--- src/rtl/cordic_iter_engine.sv ---
// Iterative CORDIC engine: one micro-rotation per clock, valid/ready in and out.
// Rotation (mode=0) drives z toward 0; vectoring (mode=1) drives y toward 0.
module cordic_iter_engine #(
  parameter int unsigned WIDTH = 16,
  parameter int unsigned ITER  = 11
) (
  input  logic                    clk,
  input  logic                    reset,
  input  logic                    in_valid,
  output logic                    in_ready,
  input  logic                    mode,
  input  logic signed [WIDTH-1:0] x_in,
  input  logic signed [WIDTH-1:0] y_in,
  input  logic signed [WIDTH-1:0] z_in,
  output logic                    out_valid,
  input  logic                    out_ready,
  output logic signed [WIDTH-1:0] x_out,
  output logic signed [WIDTH-1:0] y_out,
  output logic signed [WIDTH-1:0] z_out,
  output logic                    busy,
  output logic [3:0]              iter_idx
);

  localparam int unsigned IW = WIDTH + 2;
  localparam logic signed [IW-1:0] SAT_MAX = IW'((1 << (WIDTH - 1)) - 1);
  localparam logic signed [IW-1:0] SAT_MIN = IW'(-(1 << (WIDTH - 1)));
  localparam logic [3:0] LAST_IDX = 4'(ITER - 1);

  typedef enum logic [1:0] {S_IDLE, S_ITER, S_DONE} state_t;

  state_t state, state_next;
  logic signed [IW-1:0] x_q, y_q, z_q, x_d, y_d, z_d;
  logic                 mode_q, mode_d;
  logic [3:0]           idx_d;
  logic                 in_ready_d, out_valid_d, busy_d;
  logic signed [WIDTH-1:0] x_out_d, y_out_d, z_out_d;

  logic signed [IW-1:0] x_sh, y_sh, atan_i, x_rot, y_rot, z_rot;
  logic                 dir_pos;

  // arctan(2^-i) in Q2.13; the last two entries round to zero
  function automatic logic signed [IW-1:0] atan_lut(input logic [3:0] i);
    case (i)
      4'd0:    atan_lut = IW'(6434);
      4'd1:    atan_lut = IW'(3798);
      4'd2:    atan_lut = IW'(2007);
      4'd3:    atan_lut = IW'(1019);
      4'd4:    atan_lut = IW'(511);
      4'd5:    atan_lut = IW'(256);
      4'd6:    atan_lut = IW'(128);
      4'd7:    atan_lut = IW'(64);
      4'd8:    atan_lut = IW'(32);
      4'd9:    atan_lut = IW'(16);
      4'd10:   atan_lut = IW'(8);
      4'd11:   atan_lut = IW'(4);
      4'd12:   atan_lut = IW'(2);
      4'd13:   atan_lut = IW'(1);
      default: atan_lut = '0;
    endcase
  endfunction

  function automatic logic signed [WIDTH-1:0] sat(input logic signed [IW-1:0] v);
    if (v > SAT_MAX)      sat = SAT_MAX[WIDTH-1:0];
    else if (v < SAT_MIN) sat = SAT_MIN[WIDTH-1:0];
    else                  sat = v[WIDTH-1:0];
  endfunction

  // One micro-rotation from the current (pre-update) register values
  always_comb begin
    x_sh    = x_q >>> iter_idx;
    y_sh    = y_q >>> iter_idx;
    atan_i  = atan_lut(iter_idx);
    dir_pos = mode_q ? y_q[IW-1] : ~z_q[IW-1];
    x_rot   = dir_pos ? (x_q - y_sh)   : (x_q + y_sh);
    y_rot   = dir_pos ? (y_q + x_sh)   : (y_q - x_sh);
    z_rot   = dir_pos ? (z_q - atan_i) : (z_q + atan_i);
  end

  always_comb begin
    state_next  = state;
    x_d         = x_q;
    y_d         = y_q;
    z_d         = z_q;
    mode_d      = mode_q;
    idx_d       = iter_idx;
    in_ready_d  = in_ready;
    out_valid_d = out_valid;
    busy_d      = busy;
    x_out_d     = x_out;
    y_out_d     = y_out;
    z_out_d     = z_out;
    case (state)
      S_IDLE: begin
        if (in_valid && in_ready) begin
          x_d        = IW'(x_in);
          y_d        = IW'(y_in);
          z_d        = IW'(z_in);
          mode_d     = mode;
          idx_d      = 4'd0;
          in_ready_d = 1'b0;
          busy_d     = 1'b1;
          state_next = S_ITER;
        end
      end
      S_ITER: begin
        x_d = x_rot;
        y_d = y_rot;
        z_d = z_rot;
        if (iter_idx == LAST_IDX) begin
          idx_d       = 4'd0;
          out_valid_d = 1'b1;
          x_out_d     = sat(x_rot);
          y_out_d     = sat(y_rot);
          z_out_d     = sat(z_rot);
          state_next  = S_DONE;
        end else begin
          idx_d = iter_idx + 4'd1;
        end
      end
      S_DONE: begin
        if (out_ready) begin
          out_valid_d = 1'b0;
          busy_d      = 1'b0;
          in_ready_d  = 1'b1;
          state_next  = S_IDLE;
        end
      end
      default: begin
        out_valid_d = 1'b0;
        busy_d      = 1'b0;
        in_ready_d  = 1'b1;
        idx_d       = 4'd0;
        state_next  = S_IDLE;
      end
    endcase
  end

  always_ff @(posedge clk) begin
    if (reset) begin
      state     <= S_IDLE;
      x_q       <= '0;
      y_q       <= '0;
      z_q       <= '0;
      mode_q    <= 1'b0;
      iter_idx  <= 4'd0;
      in_ready  <= 1'b1;
      out_valid <= 1'b0;
      busy      <= 1'b0;
      x_out     <= '0;
      y_out     <= '0;
      z_out     <= '0;
    end else begin
      state     <= state_next;
      x_q       <= x_d;
      y_q       <= y_d;
      z_q       <= z_d;
      mode_q    <= mode_d;
      iter_idx  <= idx_d;
      in_ready  <= in_ready_d;
      out_valid <= out_valid_d;
      busy      <= busy_d;
      x_out     <= x_out_d;
      y_out     <= y_out_d;
      z_out     <= z_out_d;
    end
  end

endmodule

--- config.mk ---
export PLATFORM = ihp-sg13g2
export DESIGN_NAME = cordic_iter_engine
export DESIGN_NICKNAME = d
export VERILOG_FILES = /design/src/rtl/cordic_iter_engine.sv
export SDC_FILE = /design/constraint.sdc
export NUM_CORES = 1
export LEC_CHECK = 0
export BUFFER_PORTS_ARGS = -buffer_cell sg13g2_buf_2
export CAP_MARGIN = 20
export CELL_PAD_IN_SITES_DETAIL_PLACEMENT = 0
export CELL_PAD_IN_SITES_GLOBAL_PLACEMENT = 1
export CORE_ASPECT_RATIO = 0.6
export CORE_MARGIN = 20
export CORE_UTILIZATION = 42
export DETAILED_ROUTE_END_ITERATION = 7
export PLACE_DENSITY = 0.73
export SETUP_SLACK_MARGIN = 0.3
export SLEW_MARGIN = 20
export SYNTH_ARGS = -nofsm -noshare
export SYNTH_HDL_FRONTEND = slang
export SYNTH_SLANG_ARGS = --single-unit
--- constraint.sdc ---
create_clock -name clk -period 4.8 [get_ports clk]
set_input_delay 0.24 -clock clk [delete_from_list [all_inputs] [get_ports clk]]
set_output_delay 0.24 -clock clk [all_outputs]
set_load 0.1 [all_outputs]
-- Word-level counts from Yosys, hierarchy flattened
Memories as Yosys holds them, arrays and structs flattened. A register that Yosys moved wholly into a read port is not among the register bits.
Index checks and enable logic that the tools add are counted.
Widths: inputs -> output; s select.
- register bits after elaboration: 112
- latch bits: 0
- RAM bits: 0
- ROM bits: 208
- output and inout port bits: 55
- logic and storage cells: 81
- memories: 1
- memory list (name ; words ; width ; rd ports ; clocked after memory_dff ; wr ports ; line ; text):
    (name not given) ; 16 ; 13 ; 1 ; 1 ; 0 ; 43 ; case (i)
- add/subtract/negate cells: 7
- multiply operators: 0
- div/mod/pow operators: 0
- $lt $le $gt $ge: 6
- equal/unequal tests: 6
- shift-type cells: 2
- multiplexer cells: 33
- bitwise gates (word level): 4
- reductions and logical operators: 10
- operators by type and width (cell ; number):
    $mux 18 ; 6
    $pmux 18 s2 ; 3
    $mux 16 ; 6
    $add 18x18->18 ; 3
    $gt 18x16->1 const B ; 3
    $lt 18x16->1 const B ; 3
    $sub 18x18->18 ; 3
    $sshr 18x4->18 ; 2
    $mux 4 ; 4
    $pmux 4 s3 ; 1
    $pmux 1 s3 ; 3
    $reduce_and 3->1 ; 3
    $reduce_and 2->1 ; 4
    $mux 1 ; 6
    $mux 2 ; 3
    $ne 2x2->1 const B ; 3
    $pmux 2 s3 ; 1
    $add 4x1->4 const B ; 1
    $eq 4x4->1 const B ; 1
    $not 1->1 ; 4
    $eq 2x1->1 const B ; 1
    $eq 2x2->1 const B ; 1
    $logic_not 2->1 ; 1
    $reduce_bool 2->1 ; 1
    $logic_and 1x1->1 ; 1

-- Depth between registers and ports, before layout
Gate-level depths: netlist of run 1.
- depth in word-level cells: 6
- depth in mapped cells: 31

-- Worst setup path after synthesis of run 1
No wires, ideal clock.
- path type: reg2reg
- start: register iter_idx[1]
- end: register y_out[10]
- setup time: 138 ps
- data arrival time: 3646 ps
- required time: 4662 ps
- setup slack: 1015 ps
- cell stages (with the launch flop): 31
- period minus slack after synthesis: 3785 ps
- cell sequence: dfrbpq_1 buf_8 buf_16 mux2_1 buf_4 mux4_1 or2_1 a21o_1 buf_4 and4_1 buf_1 nor3_1 a21oi_2 a221oi_1 buf_4 a21oi_2 or3_1 nand4_1 buf_4 a21oi_1 a221oi_1 buf_4 a21o_1 nand4_1 a221oi_1 buf_2 mux2_1 buf_8 buf_8 nand2_1 a221oi_1
- longest elaborated chain between the ends: 6
- RTL lines (what ; line ; text):
    start, declared ; 21 ; output logic [3:0] iter_idx
    start signal, assigned ; 158 ; iter_idx <= idx_d;
    $sshr 18x4->18 ; 70 ; x_sh = x_q >>> iter_idx;
    $sub 18x18->18 / $add 18x18->18 (equally long branches) ; 75 ; y_rot = dir_pos ? (y_q + x_sh) : (y_q - x_sh);
    $mux 18 ; 75 ;
    $lt 18x16->1 ; 64 ; else if (v < SAT_MIN) sat = SAT_MIN[WIDTH-1:0];
    $mux 16 ; 64 ;
    $mux 16 ; 63 ; if (v > SAT_MAX) sat = SAT_MAX[WIDTH-1:0];
    end signal, assigned ; 163 ; y_out <= y_out_d;
    end, declared ; 18 ; output logic signed [WIDTH-1:0] y_out,
Several ways; a longest one is shown, not always the timed one.
A chain may end at the register's enable or synchronous reset.

-- Worst setup path in the final report of run 1
- start: register iter_idx[1]
- end: register y_out[9]
Same word-level chain as after synthesis.

==> summary.txt, run 1 <==
GRT
  • Vias in the first global route: 13600
  • Largest net degree at the start of global routing: 17
  • Initial antenna violation count: 0
  • Total grt overflow: 0
  • Metal4 Usage GRT: 0%
  • GR Metal2 Demand/Resource: 20.2%
  • First-pass GRT wire length: 94300 µm
  • GRT Total Usage: 10.1%
  • Metal3 Use GR: 20.1%
  • Gr busiest metal: Metal2

Worst setup path
  • CP endpoint kind: register
  • Critical Path AT: 4.43 ns
  • CP Class: register to register
  • Critical path fanouts, max: 8
  • Required @ worst endpoint: 4.95 ns
  • CP startpoint kind: register

Placed design
  • IO buf count: 107
  • Placer Congestion: 0.539
  • Placed cells: 2003
  • Post-DP HPWL: 51100 µm

Timing
  • Achievable Freq: 233 MHz
  • Fin. max-slew vios: 0
  • Actual slew at the worst max-slew pin: 0.458 ns
  • Final hold violations: 0
  • Min Hold Slack: 0.185 ns
  • Worst setup skew after layout: 0.0224 ns
  • Setup_tns: 0 ns
  • Max-fanout violation count: 1
  • Setup Viol. Count Final: 0
  • Tmin final: 4.29 ns
  • RSZ-0062 raised after global routing: no
  • Tcrit/Tclk final: 89.3%
  • Relative slew slack: 81.7%

Clock tree
  • Clock Tree Root: buf_16
  • H-tree depth: 5
  • Cts hold-fix bufs: 0
  • Clock Sinks: 125
  • Cts bufs inserted: 49
  • TritonCTS clock tree: built
  • Clk buf depth: 3
  • Reg clk slew, reported paths: 0.02 ns
  • Clock Latency Late Sink: 0.30 ns

Yosys
  • Sequential area share after synthesis: 25.1%
  • Most used DFF post-synth: dfrbpq_1
  • Yosys top cell area share: 25.1%
  • Post-synthesis instance area: 24400 µm²
  • Post-Synthesis Cells: 1848
  • Cell taking the most area after synthesis: dfrbpq_1
  • Register bit count reported by yosys: 125
  • Mean Syn Cell Area: 13.2 µm²
  • Syn. warnings: 1
  • Netlist cell types: 38
  • Leading post-synthesis cells by cell area: dfrbpq_1, xnor2_1, mux2_1

Drt
  • Final ANT Viol Nets: 0
  • Vias: 13300
  • # DRC: 0
  • Starting DRT DRC Count: 624
  • Vias per cell: 6.38
  • Final WL: 62900 µm
  • DR pass1 iterations: 5
  • WL/cell: 30.2 µm

Run status
  • Status: complete, but fails checks
  • Failing checks: max-fanout violations

Floorplan
  • Die X: 351 µm
  • Well Taps: 0
  • # rows: 48
  • Die Y: 227 µm
  • DIE AREA: 79700 µm²
  • Boundary pin count: 108
  • Core area: 56400 µm²
  • Initial Utilization: 43.3%

Finish
  • Fin util: 48.7%
  • Final Net Count: 2135
  • Diode count: 0
  • FILL cells: 3409
  • Share of cells above drive strength 1: 10.4%
  • Area delta synth->final: 12.5%
  • Post-Layout Cell Count: 2083

Power
  • Pwr Density: 201 nW/µm²
  • Leakage power: 1950 nW
  • Worst ir drop on vdd: 0.00510 V
  • Total chip power: 0.00554 W

Run
  • Max-Cap Viols: 0

Worst hold path
  • Hold crit path type: input port to register
-- path summary, 6_finish.rpt --
kind,cells after the start,slack [ns],end,from
worst min-delay path,3,0.19,x_q[0],x_in[0]
worst max register to register,22,0.51,y_out[9],iter_idx[1]
worst max-delay path,22,0.51,y_out[9],iter_idx[1]
worst min register to register,2,0.30,y_out[13],y_out[13]
-- power breakdown --
part           internal [W]  switching [W]  total [W]
Combinational      0.000751        0.00122    0.00197
Clock               0.00148       0.000514    0.00199
Sequential          0.00150      0.0000749    0.00158
Total               0.00373        0.00181    0.00554
-- kinds of logic after synthesis --
group | share of synthesized area, %
mux | 10.4
flops | 25.1
compound gates | 18.3
xor+xnor | 8.14
other cells | 0.0297
simple gates | 24.9
buf+inv | 13.2
-- Yosys cell counts (5+ instances only) --
library cell / count
nor2_1: 183
a21oi_1: 148
nand2_1: 146
o21ai_1: 141
buf_1: 134
dfrbpq_1: 125
xnor2_1: 113
inv_1: 108
mux2_1: 75
buf_2: 68
a221oi_1: 63
nor3_1: 56
nand3_1: 46
a22oi_1: 42
nand2b_1: 40
or3_1: 39
and2_1: 38
or2_1: 32
mux4_1: 31
a21o_1: 30
nor2b_1: 29
xor2_1: 24
buf_4: 23
buf_8: 17
nand4_1: 17
nor4_1: 17
and3_1: 10
nand3b_1: 8
a21oi_2: 7
and4_1: 6
buf_16: 6
nor4_2: 6
nor2_2: 5
-- what timing repair did --
item | in CTS | in global routing
pin swaps | 2 | 13
setup buffers | 3 | 25
endpoints found under the setup margin | 8 | 41
resized for setup | 0 | 11
-- layout by cell type (no fill, tap or decap), types with 30 or more instances in the layout --
cell type / instances
a22oi_1: 42
nand2b_1: 40
nor2_1: 182
nand2_1: 145
dfrbpq_1: 125
mux2_1: 74
xnor2_1: 113
mux4_1: 31
a21oi_1: 148
or2_1: 32
inv_1: 111
a21o_1: 30
buf_2: 131
and2_1: 38
nor3_1: 55
a221oi_1: 63
buf_16: 49
or3_1: 39
buf_1: 172
nand3_1: 46
o21ai_1: 141
tiehi: 125
-- sequential cells by signal, indices dropped and copies added (netlist names) --
name and flops:
iter_idx 4, state 2, out_valid 1, in_ready 1
x_out 16, y_out 16, y_q 18, z_out 16
x_q 18, atan_i 13, z_q 18, mode_q 1
busy 1
-- worst max-delay path, cell delays in order (launching register included) --
cell and delay, ns:
dfrbpq_1 0.22, buf_1 0.21, mux2_1 0.26, mux4_1 0.24
or2_1 0.12, a21o_1 0.14, buf_1 0.14, a21oi_2 0.17
a221oi_1 0.12, and4_1 0.13, a221oi_1 0.32, a21oi_2 0.16
or3_1 0.17, nand4_1 0.09, a21oi_1 0.09, a221oi_1 0.30
a21o_1 0.14, nand4_1 0.10, a221oi_1 0.28, mux2_2 0.24
buf_1 0.19, nand2b_1 0.11, a221oi_1 0.17
-- area by class of cell --
cell class	instances	area, µm²	share of cell area (%)
tie cells	125	907	3.30
clock inverters	3	16.3	0.0594
flip-flops and latches	125	6120	22.3
inverters	112	617	2.24
clock buffers	49	2220	8.08
multi-input cells	1362	15100	55.0
repair buffers	307	2490	9.07
-- routing by layer --
| metal | wire length, µm | up-vias | part of all wire (%) |
|---|---|---|---|
| Metal1 | - | 6771 | - |
| Metal2 | 27600 | 6217 | 44 |
| Metal3 | 33800 | 296 | 54 |
| Metal4 | 1460 | 4 | 2.3 |
| Metal5 | 16 | - | 0.025 |
-- per-stage QoR --
stage | instance area [µm²] | setup slack, ns
after floorplan | 25300 | 1.02
after global placement | 25000 | 0.399
after detailed placement | 25000 | 0.247
after CTS | 27300 | 0.306
after global routing | 27500 | 0.267
final | 27500 | 0.515
Note: power is estimated with default switching activity, not from simulation.
==> run 2, diff against run 1 <==
- BUFFER_PORTS_ARGS: -buffer_cell sg13g2_buf_2 -> default
- CAP_MARGIN: 20 -> default
- DONT_BUFFER_PORTS: default -> 1
- MAX_ROUTING_LAYER: default -> Metal4
- PLACE_DENSITY: 0.73 -> 0.7
==> run 2 against run 1 <==
Compared with the run above: the run still ends with max-fanout violations unresolved; sequential share of layout area up 0.97 points; cell count down 6.4%; clock power about the same; register-to-register slack worse by 0.03 ns; combinational power down 3%; fmax down 0.80%; setup slack worse by 0.035 ns; utilization down 2.0 points; non-clock buffer count down 133; power down 0.61%; flip-flop and latch count unchanged.
==> summary.txt, run 2 (same netlist as run 1, synthesis figures left out) <==
Run status
  • Status: complete, but fails checks (unchanged)
  • Failing checks: max-fanout violations (unchanged)

Timing
  • Tcrit/Tclk final: 90.0% (was 89.3%)
  • Worst setup skew after layout: 0.0181 ns (was 0.0224 ns)
  • RSZ-0062 raised after global routing: yes (was no)
  • Tmin final: 4.32 ns (was 4.29 ns)
  • Setup Viol. Count Final: 0 (unchanged)
  • Actual slew at the worst max-slew pin: 0.592 ns (was 0.458 ns)
  • Max-fanout violation count: 2 (was 1)
  • Min Hold Slack: 0.0158 ns (was 0.185 ns)
  • Achievable Freq: 231 MHz (was 233 MHz)
  • Fin. max-slew vios: 0 (unchanged)
  • Relative slew slack: 76.4% (was 81.7%)
  • Final hold violations: 0 (unchanged)
  • Setup_tns: 0 ns (unchanged)

Finish
  • Commonest non-fill, non-tap cells in the layout: nor2_1, a21oi_1, nand2_1, buf_1, o21ai_1 (was nor2_1, buf_1, a21oi_1)
  • Area delta synth->final: 7.83% (was 12.5%)
  • Final Net Count: 2002 (was 2135)
  • Share of cells above drive strength 1: 5.49% (was 10.4%)
  • Diode count: 0 (unchanged)
  • Fin util: 46.7% (was 48.7%)
  • Post-Layout Cell Count: 1950 (was 2083)
  • Most common cell after layout, fill and taps aside: nor2_1 (unchanged)
  • Finished Cell Area: 26400 µm² (was 27500 µm²)
  • Top Registers: x_q: 18 flops, y_q: 18 flops, z_q: 18 flops (unchanged)
  • FILL cells: 3452 (was 3409)

Run
  • Max-Cap Viols: 0 (unchanged)

Placed design
  • IO buf count: 0 (was 107)
  • Cell Area, Placed: 23900 µm² (was 25000 µm²)
  • Placer Congestion: 0.638 (was 0.539)
  • Placed cells: 1873 (was 2003)
  • Post-DP HPWL: 49900 µm (was 51100 µm)

Floorplan
  • DIE AREA: 79700 µm² (unchanged)
  • Boundary pin count: 108 (unchanged)
  • # rows: 48 (unchanged)
  • Initial Utilization: 43.3% (unchanged)
  • Die Y: 227 µm (unchanged)
  • Die X: 351 µm (unchanged)
  • Core area: 56400 µm² (unchanged)
  • Well Taps: 0 (unchanged)

Drt
  • # DRC: 0 (unchanged)
  • Starting DRT DRC Count: 644 (was 624)
  • Final WL: 62400 µm (was 62900 µm)
  • Final ANT Viol Nets: 0 (unchanged)
  • DR pass1 iterations: 5 (unchanged)
  • Vias: 12800 (was 13300)
  • Vias per cell: 6.57 (was 6.38)
  • WL/cell: 32.0 µm (was 30.2 µm)

GRT
  • Vias in the first global route: 13200 (was 13600)
  • Initial antenna violation count: 0 (unchanged)
  • Total grt overflow: 0 (unchanged)
  • Largest net degree at the start of global routing: 132 (was 17)
  • GRT Total Usage: 13.9% (was 10.1%)
  • First-pass GRT wire length: 93000 µm (was 94300 µm)

Worst setup path
  • Required @ worst endpoint: 4.95 ns (about the same)
  • CP startpoint kind: register (unchanged)
  • Critical path fanouts, max: 8 (unchanged)
  • Critical Path AT: 4.46 ns (was 4.43 ns)
  • CP endpoint kind: register (unchanged)
  • CP Class: register to register (unchanged)

Clock tree
  • TritonCTS clock tree: built (unchanged)
  • Clk buf depth: 3 (unchanged)
  • Reg clk slew, reported paths: 0.02 ns (about the same)
  • Cts bufs inserted: 49 (unchanged)
  • Clock Tree Root: buf_16 (unchanged)
  • Clock Latency Late Sink: 0.30 ns (about the same)
  • H-tree depth: 5 (unchanged)
  • Clock Sinks: 125 (unchanged)

Power
  • Leakage power: 2010 nW (was 1950 nW)
  • Worst ir drop on vdd: 0.00600 V (was 0.00510 V)
  • Pwr Density: 209 nW/µm² (was 201 nW/µm²)

Worst hold path
  • Hold crit path type: input port to register (unchanged)
[run 2: layout make-up]
| class | count | area (µm²) | area share [%] |
|---|---|---|---|
| sequential | 125 | 6120 | 23.2 |
| clock inverter | 3 | 16.3 | 0.0620 |
| multi-input combinational | 1362 | 15100 | 57.3 |
| tie | 125 | 907 | 3.44 |
| timing repair buffer | 174 | 1360 | 5.15 |
| inverter | 112 | 617 | 2.34 |
| clock buffer | 49 | 2220 | 8.43 |
[run 2: final timing paths]
| check | from | end | slack (ns) | depth (start not counted) |
|---|---|---|---|---|
| min | reset | z_q[3] | 0.02 | 1 |
| max reg2reg | iter_idx[1] | y_out[3] | 0.48 | 27 |
| min reg2reg | z_q[7] | z_q[7] | 0.33 | 2 |
| max | iter_idx[1] | y_out[3] | 0.48 | 27 |
[run 2: layer usage]
metal / up-vias / part of all wire, % / routed length, µm / global-route usage [%]
Metal1: 6496 / - / - / -
Metal2: 6056 / 44 / 27400 / 20.0
Metal3: 254 / 54 / 33800 / 20.2
Metal4: 0 / 1.9 / 1200 / 0
Metal5: - / 0 / 0 / -
[run 2: metrics by stage]
stage	total power [W]	setup slack, ns
global route	0.00577	0.147
floorplan	0.00311	1.02
global placement	0.00342	0.287
finish	0.00550	0.480
CTS	0.00545	0.313
detailed placement	0.00344	0.241
[run 2: repair_timing]
action	CTS	global route
gates resized for setup	0	8
endpoints found under the hold margin	0	14
setup endpoints to repair	8	52
setup buffers	3	21
hold buffers	0	1
cloned	0	0
pin swaps	2	10
[run 2: report_power, final]
part,internal [W],switching (W)
logic,0.000725,0.00120
clock network,0.00148,0.000520
registers,0.00150,0.0000820
[run 2: worst max-delay path, stage by stage, from the launching register on]
cell and delay (ns):
dfrbpq_1 0.27, buf_1 0.24, buf_1 0.16, mux2_1 0.21
mux4_1 0.23, or2_1 0.12, a21o_1 0.14, buf_1 0.14
and2_1 0.13, a221oi_1 0.14, and4_1 0.19, a221oi_1 0.07
buf_2 0.12, nor3_2 0.13, or3_1 0.13, nand4_1 0.11
buf_4 0.11, a21oi_1 0.08, a221oi_1 0.17, buf_1 0.12
o21ai_1 0.05, nand3_1 0.11, a221oi_1 0.23, buf_1 0.13
xnor2_1 0.10, a21oi_2 0.16, buf_1 0.18, a221oi_1 0.16
